`src/rtl/biquad_seq_ctrl_pkg.sv`:
```
// Shared codes for the biquad MAC sequencer: FSM state encodings and the
// datapath mux select values for coefficient (S), state (C) and addend (Z).
package biquad_seq_ctrl_pkg;

    typedef enum logic [2:0] {
        ST_IDLE = 3'd0,
        ST_S1   = 3'd1,
        ST_S2   = 3'd2,
        ST_S3   = 3'd3,
        ST_S4   = 3'd4,
        ST_S5   = 3'd5,
        ST_UPD  = 3'd6
    } state_t;

    localparam logic [2:0] SEL_S_ZERO = 3'b000;
    localparam logic [2:0] SEL_S_A1   = 3'b001;
    localparam logic [2:0] SEL_S_A2   = 3'b010;
    localparam logic [2:0] SEL_S_B0   = 3'b011;
    localparam logic [2:0] SEL_S_B1   = 3'b100;
    localparam logic [2:0] SEL_S_B2   = 3'b101;

    localparam logic [1:0] SEL_C_ZERO = 2'b00;
    localparam logic [1:0] SEL_C_FK1  = 2'b01;
    localparam logic [1:0] SEL_C_FK2  = 2'b10;
    localparam logic [1:0] SEL_C_FK   = 2'b11;

    // Addend code 010 (yk) is never fed back by this schedule.
    localparam logic [2:0] SEL_Z_ZERO  = 3'b000;
    localparam logic [2:0] SEL_Z_UK    = 3'b001;
    localparam logic [2:0] SEL_Z_ACUM1 = 3'b011;
    localparam logic [2:0] SEL_Z_ACUM2 = 3'b100;
    localparam logic [2:0] SEL_Z_ACUM3 = 3'b101;

    typedef struct packed {
        logic [2:0] sel_s;
        logic [1:0] sel_c;
        logic [2:0] sel_z;
    } sel_t;

    function automatic sel_t step_sel(input state_t st);
        sel_t sel;
        sel = '{SEL_S_ZERO, SEL_C_ZERO, SEL_Z_ZERO};
        case (st)
            ST_S1:   sel = '{SEL_S_A1, SEL_C_FK1, SEL_Z_UK};
            ST_S2:   sel = '{SEL_S_A2, SEL_C_FK2, SEL_Z_ACUM1};
            ST_S3:   sel = '{SEL_S_B0, SEL_C_FK,  SEL_Z_ZERO};
            ST_S4:   sel = '{SEL_S_B1, SEL_C_FK1, SEL_Z_ACUM2};
            ST_S5:   sel = '{SEL_S_B2, SEL_C_FK2, SEL_Z_ACUM3};
            default: sel = '{SEL_S_ZERO, SEL_C_ZERO, SEL_Z_ZERO};
        endcase
        return sel;
    endfunction

endpackage

```
`src/rtl/biquad_seq_ctrl_mac_step_timer.sv`:
```
// Per-step cycle counter: flags the final cycle of a MAC step so the
// sequencer knows when the multiplier/adder result may be loaded.
module mac_step_timer #(
    parameter int MAC_LAT = 1
) (
    input  logic clk,
    input  logic reset,
    input  logic clear,
    output logic last_cycle
);

    logic [3:0] count;

    always_ff @(posedge clk) begin
        if (reset || clear) begin
            count <= 4'd0;
        end else begin
            count <= count + 4'd1;
        end
    end

    assign last_cycle = (count == 4'(MAC_LAT - 1));

endmodule

```
`src/rtl/biquad_seq_ctrl.sv`:
```
// Biquad MAC sequencer: walks the datapath through the five multiply-accumulate
// steps per sample tick, then shifts the filter state and reports done.
module biquad_seq_ctrl
    import biquad_seq_ctrl_pkg::*;
#(
    parameter int MAC_LAT = 1
) (
    input  logic       clk,
    input  logic       reset,
    input  logic       sample_tick,
    input  logic       clr_ovr,
    output logic [2:0] controlS,
    output logic [1:0] controlC,
    output logic [2:0] controlZ,
    output logic       en_acum1,
    output logic       en_fk,
    output logic       en_acum2,
    output logic       en_acum3,
    output logic       en_yk,
    output logic       en_shift,
    output logic       busy,
    output logic       done,
    output logic       overrun
);

    state_t state;
    logic   last_cycle;
    logic   advance;
    logic   clear;
    sel_t   sel;

    // Any state change (and all of IDLE) restarts the step timer from zero.
    always_comb begin
        advance = 1'b1;
        case (state)
            ST_IDLE: advance = sample_tick;
            ST_S1, ST_S2, ST_S3, ST_S4, ST_S5: advance = last_cycle;
            ST_UPD:  advance = 1'b1;
            default: advance = 1'b1;
        endcase
    end

    assign clear = advance || (state == ST_IDLE);

    mac_step_timer #(
        .MAC_LAT(MAC_LAT)
    ) u_timer (
        .clk       (clk),
        .reset     (reset),
        .clear     (clear),
        .last_cycle(last_cycle)
    );

    always_ff @(posedge clk) begin
        if (reset) begin
            state   <= ST_IDLE;
            overrun <= 1'b0;
        end else begin
            if (advance) begin
                case (state)
                    ST_IDLE: state <= ST_S1;
                    ST_S1:   state <= ST_S2;
                    ST_S2:   state <= ST_S3;
                    ST_S3:   state <= ST_S4;
                    ST_S4:   state <= ST_S5;
                    ST_S5:   state <= ST_UPD;
                    default: state <= ST_IDLE;
                endcase
            end
            // A fresh overrun event takes priority over a simultaneous clear.
            if (sample_tick && (state != ST_IDLE)) begin
                overrun <= 1'b1;
            end else if (clr_ovr) begin
                overrun <= 1'b0;
            end
        end
    end

    always_comb begin
        sel      = step_sel(state);
        controlS = sel.sel_s;
        controlC = sel.sel_c;
        controlZ = sel.sel_z;
        en_acum1 = (state == ST_S1) && last_cycle;
        en_fk    = (state == ST_S2) && last_cycle;
        en_acum2 = (state == ST_S3) && last_cycle;
        en_acum3 = (state == ST_S4) && last_cycle;
        en_yk    = (state == ST_S5) && last_cycle;
        en_shift = (state == ST_UPD);
        done     = (state == ST_UPD);
        busy     = (state != ST_IDLE);
    end

endmodule

```
`config.mk`:
```
export PLATFORM = asap7
export DESIGN_NAME = biquad_seq_ctrl
export DESIGN_NICKNAME = d
export VERILOG_FILES = /design/src/rtl/biquad_seq_ctrl_pkg.sv /design/src/rtl/biquad_seq_ctrl_mac_step_timer.sv /design/src/rtl/biquad_seq_ctrl.sv
export SDC_FILE = /design/constraint.sdc
export NUM_CORES = 1
export LEC_CHECK = 0
export BUFFER_PORTS_ARGS = -buffer_cell BUFx2_ASAP7_75t_R
export CAP_MARGIN = 20
export CELL_PAD_IN_SITES_DETAIL_PLACEMENT = 1
export CELL_PAD_IN_SITES_GLOBAL_PLACEMENT = 2
export CORE_ASPECT_RATIO = 0.8
export CORE_UTILIZATION = 31
export CORNER = TC
export DETAILED_ROUTE_END_ITERATION = 6
export PLACE_DENSITY = 0.84
export SYNTH_ARGS = -nofsm -noshare
export SYNTH_HDL_FRONTEND = slang
export SYNTH_SLANG_ARGS = --single-unit
export TNS_END_PERCENT = 1
```
`constraint.sdc`:
```
# times in ps, capacitances in fF
create_clock -name clk -period 375 [get_ports clk]
set_input_delay 56.25 -clock clk [delete_from_list [all_inputs] [get_ports clk]]
set_output_delay 56.25 -clock clk [all_outputs]
set_load 5 [all_outputs]
```
==> results of run 1 <==
==> power by group <==
group	total [uW]	internal (uW)	switching, uW
Clock	16.7	8.18	8.53
Combinational	28.3	11.0	17.3
Sequential	29.8	27.3	2.49
Total	74.8	46.4	28.4
==> worst paths after layout <==
check,to,start,slack (ps)
max,en_acum2,u_timer.count[0],72
max reg2reg,state[0],u_timer.count[0],156
min,overrun,clr_ovr,44
min reg2reg,overrun,overrun,69
==> sequential cells by signal (all words and copies together) (netlist names) <==
signal	flops
u_timer.count	4
state	3
overrun	1
==> stage by stage <==
stage / instance area (sq um) / std cells
after floorplan: 7.35 / 60
after global placement: 9.13 / 104
after detailed placement: 9.13 / 104
after CTS: 9.35 / 107
after global routing: 9.35 / 107
final: 9.35 / 107
==> logic make-up (layout without fill, tap and decap cells) <==
logic type | after synthesis | in the layout | synth area share
buf+inv | 13 | 30 | 0.117
xor+xnor | 2 | 2 | 0.0437
compound gates | 10 | 10 | 0.185
flops | 8 | 8 | 0.317
simple gates | 27 | 27 | 0.337
==> cell usage in the layout, fill, tap and decap left out <==
cell / count
OA31x2: 1
BUFx2: 23
AOI211x1: 1
NOR2x1: 5
AND5x1: 1
NAND2x1: 2
AND4x1: 2
DFFHQNx1: 8
XNOR2x2: 2
OA21x2: 2
OR3x1: 2
AO211x2: 1
AO21x1: 3
AND3x1: 5
AND4x2: 2
OAI22x1: 1
OAI21x1: 1
OR2x2: 1
AND2x2: 7
INVx1: 7
==> worst max-delay path, cell delays in order (launching register included) <==
cell and delay, ps:
DFFHQNx1 68, AND4x1 66, AND4x2 44, BUFx2 29
==> synth_stat cells, types with 2 or more instances <==
cell type / n / area (sq um)
AND4x1: 2 / 0.204
OA21x2: 2 / 0.204
BUFx2: 4 / 0.292
AND3x1: 5 / 0.437
NAND2x1: 2 / 0.175
NOR2x1: 5 / 0.437
XNOR2x2: 2 / 0.321
AND2x2: 7 / 0.612
OR3x1: 2 / 0.175
DFFHQNx1: 8 / 2.33
AND4x2: 2 / 0.233
AO21x1: 3 / 0.262
INVx1: 7 / 0.306
==> layer usage <==
metal,vias to the layer above,track usage,part of all wire
M3,29,0.0769,0.45
M5,0,0.0213,0.056
M4,17,0.0154,0.049
M6,0,0,0
M1,233,-,-
M2,292,0.0851,0.43
M7,-,0,0
==> layout make-up <==
class                   count  area [sq um]  share of cell area
flip-flops and latches      8          2.33               0.250
inverters                   7         0.306              0.0328
well taps                  30         0.875              0.0936
repair buffers             20          1.46               0.156
multi-input cells          39          4.16               0.445
clock buffers               3         0.219              0.0234
==> flow_summary.json, run 1 <==
{
  "outcome": "completed",
  "fmax_mhz": 3300,
  "cts_root_buffer": "BUFx2",
  "cts_buffer_depth": 2,
  "clock_latency_ps": 38,
  "irDropWorstVdd_uv": 2210,
  "leakage_uw": 0.00838,
  "rsz0062_at_grt": "false",
  "drive_above_1_share": 0.506,
  "num_antenna_cells": 0,
  "dr.pass1.iters": 2,
  "whs_ps": 43.5,
  "place.gp.congestion": 0.467,
  "antenna_left": 0,
  "syn_nets": 64,
  "cts_tree": "done",
  "cts_buffers": 3,
  "worst_slack_ps": 72.2,
  "drc_errors": 0,
  "core_area_sq_um": 21.9,
  "ctsHoldBuffers": 0,
  "h-tree-depth": 1,
  "crit_arrival_ps": 247,
  "fin_skew_ps": 1.78,
  "yosysSeqAreaShare": 0.317,
  "grt_pass1_vias": 575,
  "avgSynthCellArea_sq_um": 0.122,
  "ys_ff_latch": 8,
  "wl_m4_um": 7,
  "wl_per_cell_um": 1.33,
  "synthCells": 60,
  "async_reset_ff_frac": 0,
  "min_period_ps": 303,
  "synth_warnings": 1,
  "max_slew_margin": 0.722,
  "critPathMaxFanout": 9,
  "wl_m3_um": 64,
  "overflow": 0,
  "end_kind": "output port",
  "yosysUniqueCellTypes": 22,
  "die_w_um": 7.44,
  "post-place-ws_ps": 114,
  "finalPower_uw": 74.8,
  "grt_max_degree": 12,
  "cts_resized": 0,
  "clk_transition_reported_paths_ps": 16,
  "required_ps": 319,
  "fillers": 152,
  "die-area_sq_um": 47.3,
  "num_rows": 15,
  "floorplan.initialDensity": 0.336,
  "setup_viol": 0,
  "grt_pass1_wl_um": 245,
  "chipHeight_um": 6.35,
  "synth_ff_type": "DFFHQNx1",
  "io_buffers": 20,
  "track_usage": 0.0405,
  "drtIter0Drc": 7,
  "wl_um": 142,
  "min_path_cells": 3,
  "via_count": 571,
  "r2r_cells": 3,
  "slew_viol_final": 0,
  "finalNetCount": 83,
  "finalCritPeriodShare": 0.807,
  "vias_per_cell": 5.34,
  "syn_to_final_growth_pct": 27.2,
  "cellPowerDensity_nw_per_um2": 8000,
  "finalHoldViolCount": 0,
  "wl_m2_um": 61,
  "cts_setup_buffers": 0,
  "boundaryPins": 21,
  "cap_violations": 0,
  "cts.sinks": 8,
  "finalSetupTns_ps": 0,
  "critPathKind": "flop to output port",
  "post-route-util": 0.427,
  "worstHoldPathType": "input port to flop",
  "tightestPinTransition_ps": 89.0,
  "synthesis.area_sq_um": 7.35,
  "worstSetupStartpointType": "flop",
  "dpl.hpwl_um": 116
}
Power figures use the tool's default switching activity.
==> inputs of run 2 (changes only) <==
CORE_UTILIZATION = 29   (was 31)
PLACE_DENSITY = 0.8   (was 0.84)
clock period = 300 ps   (was 375 ps; I/O delays follow)
==> flow_summary.json, run 2 (synthesized netlist as in run 1, its figures left out) <==
{
  "stdcell_count": 110,
  "tightestPinTransition_ps": 89.7,
  "cts_resized": 0,
  "cts.sinks": 8,
  "core_area_sq_um": 24.0,
  "regArea_sq_um": 2.33,
  "finalPower_uw": 93.9,
  "drive_above_1_share": 0.526,
  "wl_m3_um": 68,
  "cap_violations": 0,
  "fmax_mhz": 3530,
  "crit_arrival_ps": 238,
  "h-tree-depth": 1,
  "setup_viol": 0,
  "finalNetCount": 84,
  "fin_skew_ps": 1.97,
  "cpMaxStageDelayCell": "DFFHQNx1",
  "chipHeight_um": 6.50,
  "via_count": 562,
  "regMostFlops": "u_timer.count",
  "power_frac_comb": 0.384,
  "num_rows": 16,
  "min_path_cells": 3,
  "finalCritPeriodShare": 0.943,
  "dpl.hpwl_um": 122,
  "min_from": "clr_ovr",
  "critPathLaunch": "state[1]",
  "ctsHoldBuffers": 0,
  "cts_tree": "done",
  "place.gp.congestion": 0.483,
  "hold-path-endpoint": "overrun",
  "critPathMaxFanout": 11,
  "required_ps": 255,
  "cts_root_buffer": "BUFx2",
  "cts_buffers": 3,
  "boundaryPins": 21,
  "antenna_left": 0,
  "grt_pass1_wl_um": 250,
  "clock_latency_ps": 38,
  "clk_transition_reported_paths_ps": 16,
  "cellPowerDensity_nw_per_um2": 9870,
  "r2r_slack_ps": 95,
  "rsz0062_at_grt": "false",
  "switching_share": 0.379,
  "drtIter0Drc": 17,
  "whs_ps": 32.4,
  "die_w_um": 7.63,
  "grt_pass1_vias": 569,
  "switching_power_uw": 35.6,
  "wl_m2_um": 61,
  "critPathKind": "flop to output port",
  "crit_family": "flip-flops",
  "worstHoldPathType": "input port to flop",
  "leakage_uw": 0.00863,
  "post-route-util": 0.396,
  "multi_input_comb_area_sq_um": 4.17,
  "cts_setup_buffers": 0,
  "vias_per_cell": 5.11,
  "rr_endpoint": "state[0]",
  "min_period_ps": 283,
  "floorplan.initialDensity": 0.306,
  "sequentialPowerShare": 0.393,
  "slew_viol_final": 0,
  "die-area_sq_um": 49.6,
  "p_int_uw": 58.3,
  "drc_errors": 0,
  "num_antenna_cells": 0,
  "outcome": "completed",
  "wl_per_cell_um": 1.35,
  "wl_um": 149,
  "mostFrequentLayoutCells": "BUFx2 (23), DFFHQNx1 (8), INVx1 (7), AND2x2 (7)",
  "cts_buffer_depth": 2,
  "pwr-share-clk": 0.223,
  "r2r_cells": 3,
  "io_buffers": 20,
  "syn_to_final_growth_pct": 29.4,
  "worstSetupStartpointType": "flop",
  "dp.cells": 107,
  "irDropWorstVdd_uv": 2280,
  "dr.pass1.iters": 2,
  "finalSetupTns_ps": 0,
  "finalHoldViolCount": 0,
  "grt_max_degree": 12,
  "track_usage": 0.0396,
  "final_common_cell": "BUFx2",
  "overflow": 0,
  "max_stage_delay_ps": 85,
  "r2r-start": "state[0]",
  "max_slew_margin": 0.720,
  "top_regs": "u_timer.count (4), state (3), overrun (1)",
  "path_cells": "INVx1 > AND3x1 > AND2x2 > BUFx2",
  "end_kind": "output port",
  "largest_register_ffs": 4,
  "fillers": 147,
  "crit_buf_inv": 2,
  "wl_m4_um": 10
}
-- run 2: layout make-up --
cell class	instances	share of cell area
Clock buffer	3	0.0230
Inverter	7	0.0322
Multi-Input combinational cell	39	0.439
Sequential cell	8	0.245
Tap cell	32	0.0982
Timing Repair Buffer	21	0.163
-- run 2: worst max path at each step --
stage	to	slack [ps]	cells past startpoint
detailed placement	en_acum2	50	3
CTS	en_acum2	6	3
finish	en_fk	17	4
global route	en_fk	8	4
floorplan	controlZ[0]	64	4
global placement	en_acum2	54	3
-- run 2: tightest hold or removal path, delay by kind of cell --
kind | cells | cell delay, ps
AOI/OAI and AO/OA | 1 | 7
buffers and inverters | 1 | 14
and+or+nand+nor | 1 | 18
-- run 2: power groups by stage --
| stage | logic [uW] | registers [uW] | clock network (uW) |
|---|---|---|---|
| floorplan | 29.7 | 36.1 | 0 |
| global placement | 36.6 | 37.9 | 0 |
| detailed placement | 36.5 | 37.9 | 0 |
| CTS | 36.6 | 36.9 | 21.3 |
| global route | 37.5 | 37.1 | 22.7 |
| finish | 36.1 | 36.9 | 20.9 |
-- run 2: routing by layer --
metal / global-route usage / up-vias / part of all wire
M7: 0 / - / 0
M6: 0 / 0 / 0
M5: 0.0190 / 0 / 0.060
M4: 0.0216 / 17 / 0.067
M3: 0.0692 / 27 / 0.46
M2: 0.0866 / 283 / 0.41
M1: - / 235 / -
-- run 2: metrics by stage --
step,instance area [sq um],setup WS [ps]
floorplan,7.35,63.6
global placement,9.27,54.2
detailed placement,9.27,49.9
CTS,9.49,6.36
global route,9.51,7.87
finish,9.51,17.0
==> inputs of run 3 (changes only) <==
clock period = 310 ps   (was 300 ps; I/O delays follow)
==> flow_summary.json, run 3 (synthesized netlist as in run 1, its figures left out) <==
{
  "outcome": "completed",
  "min_period_ps": 292,
  "wl_um": 142,
  "tightestPinTransition_ps": 88.8,
  "boundaryPins": 21,
  "fin_skew_ps": 2.57,
  "grt_pass1_vias": 551,
  "max_slew_margin": 0.723,
  "min_from": "clr_ovr",
  "fmax_mhz": 3430,
  "num_antenna_cells": 0,
  "finalHoldViolCount": 0,
  "post-place-ws_ps": 58.3,
  "vias_per_cell": 5.11,
  "r2r-start": "u_timer.count[0]",
  "final_common_cell": "BUFx2",
  "mostFrequentLayoutCells": "BUFx2 (23), DFFHQNx1 (8), INVx1 (7), AND2x2 (7)",
  "crit_buf_inv": 1,
  "cellPowerDensity_nw_per_um2": 9620,
  "cts.sinks": 8,
  "track_usage": 0.0383,
  "grt_max_degree": 12,
  "largest_register_ffs": 4,
  "required_ps": 264,
  "finalNetCount": 83,
  "drc_errors": 0,
  "syn_to_final_growth_pct": 28.0,
  "worst_slack_ps": 18.3,
  "crit_arrival_ps": 245,
  "drtIter0Drc": 5,
  "cap_violations": 0,
  "max_stage_delay_ps": 67,
  "floorplan.initialDensity": 0.306,
  "critPathLaunch": "u_timer.count[0]",
  "cts_tree": "done",
  "die_w_um": 7.63,
  "cts_buffer_depth": 2,
  "irDropWorstVdd_uv": 3070,
  "dr.pass1.iters": 2,
  "setup_viol": 0,
  "dpl.hpwl_um": 117,
  "critPathKind": "flop to output port",
  "core_area_sq_um": 24.0,
  "num_rows": 16,
  "cts_buffers": 3,
  "cts_resized": 0,
  "via_count": 557,
  "worstHoldPathType": "input port to flop",
  "chipHeight_um": 6.50,
  "wl_per_cell_um": 1.30,
  "clk_transition_reported_paths_ps": 15,
  "r2r_slack_ps": 94,
  "top_regs": "u_timer.count (4), state (3), overrun (1)",
  "overflow": 0,
  "finalCritPeriodShare": 0.941,
  "crit_family": "simple AND/OR/NAND/NOR gates",
  "place.gp.congestion": 0.480,
  "worstSetupStartpointType": "flop",
  "drive_above_1_share": 0.506,
  "finalPower_uw": 90.5,
  "end_kind": "output port",
  "critPathMaxFanout": 9,
  "cts_root_buffer": "BUFx2",
  "rsz0062_at_grt": "false",
  "die-area_sq_um": 49.6,
  "h-tree-depth": 1,
  "regMostFlops": "u_timer.count",
  "ctsHoldBuffers": 0,
  "grt_pass1_wl_um": 238,
  "leakage_uw": 0.00838,
  "cts_setup_buffers": 0,
  "clock_latency_ps": 38,
  "slew_viol_final": 0,
  "finalSetupTns_ps": 0,
  "cpMaxStageDelayCell": "DFFHQNx1",
  "path_cells": "AND4x1 > AND4x2 > BUFx2",
  "antenna_left": 0,
  "io_buffers": 20
}
-- run 3: cell count changes in the layout (fill, tap and decap cells not counted), sizes merged --
cell	before	now
BUF	24	23
-- run 3: metrics by stage --
stage	cell area, sq um	utilization	hold WS, ps	instances
final	9.40	0.391	34.1	109
after global routing	9.40	0.391	33.4	109
after CTS	9.40	0.391	33.6	109
after detailed placement	9.19	0.382	69.7	106
after global placement	9.19	0.382	69.2	106
after floorplan	7.35	-	58.0	60
-- run 3: layout make-up --
class                   instances  area [sq um]
clock buffers                   3         0.219
fillers                       156          14.6
flip-flops and latches          8          2.33
well taps                      32         0.933
repair buffers                 20          1.46
inverters                       7         0.306
multi-input cells              39          4.16
-- run 3: final timing paths --
kind               to  cells after the start
max          en_acum2                      3
min           overrun                      3
max reg2reg  state[0]                      3
min reg2reg   overrun                      2
-- run 3: power breakdown --
part           leakage, uW  internal (uW)  switching (uW)
Combinational      0.00640           13.3            21.0
Sequential         0.00177           33.0            3.00
Clock             0.000205           9.90            10.3
-- run 3: worst register-to-register path, stage delays in order (launching register included) --
cell and delay, ps:
DFFHQNx1 67, AND4x1 66, AO211x2 42, AND4x1 30
-- run 3: layer usage --
| layer | part of all wire | wire length [um] | GRT usage | vias up |
|---|---|---|---|---|
| M1 | - | - | - | 233 |
| M2 | 0.43 | 61 | 0.0798 | 283 |
| M3 | 0.43 | 61 | 0.0640 | 27 |
| M4 | 0.063 | 9 | 0.0208 | 14 |
| M5 | 0.070 | 10 | 0.0268 | 0 |
| M6 | 0 | 0 | 0 | 0 |
| M7 | 0 | 0 | 0 | - |
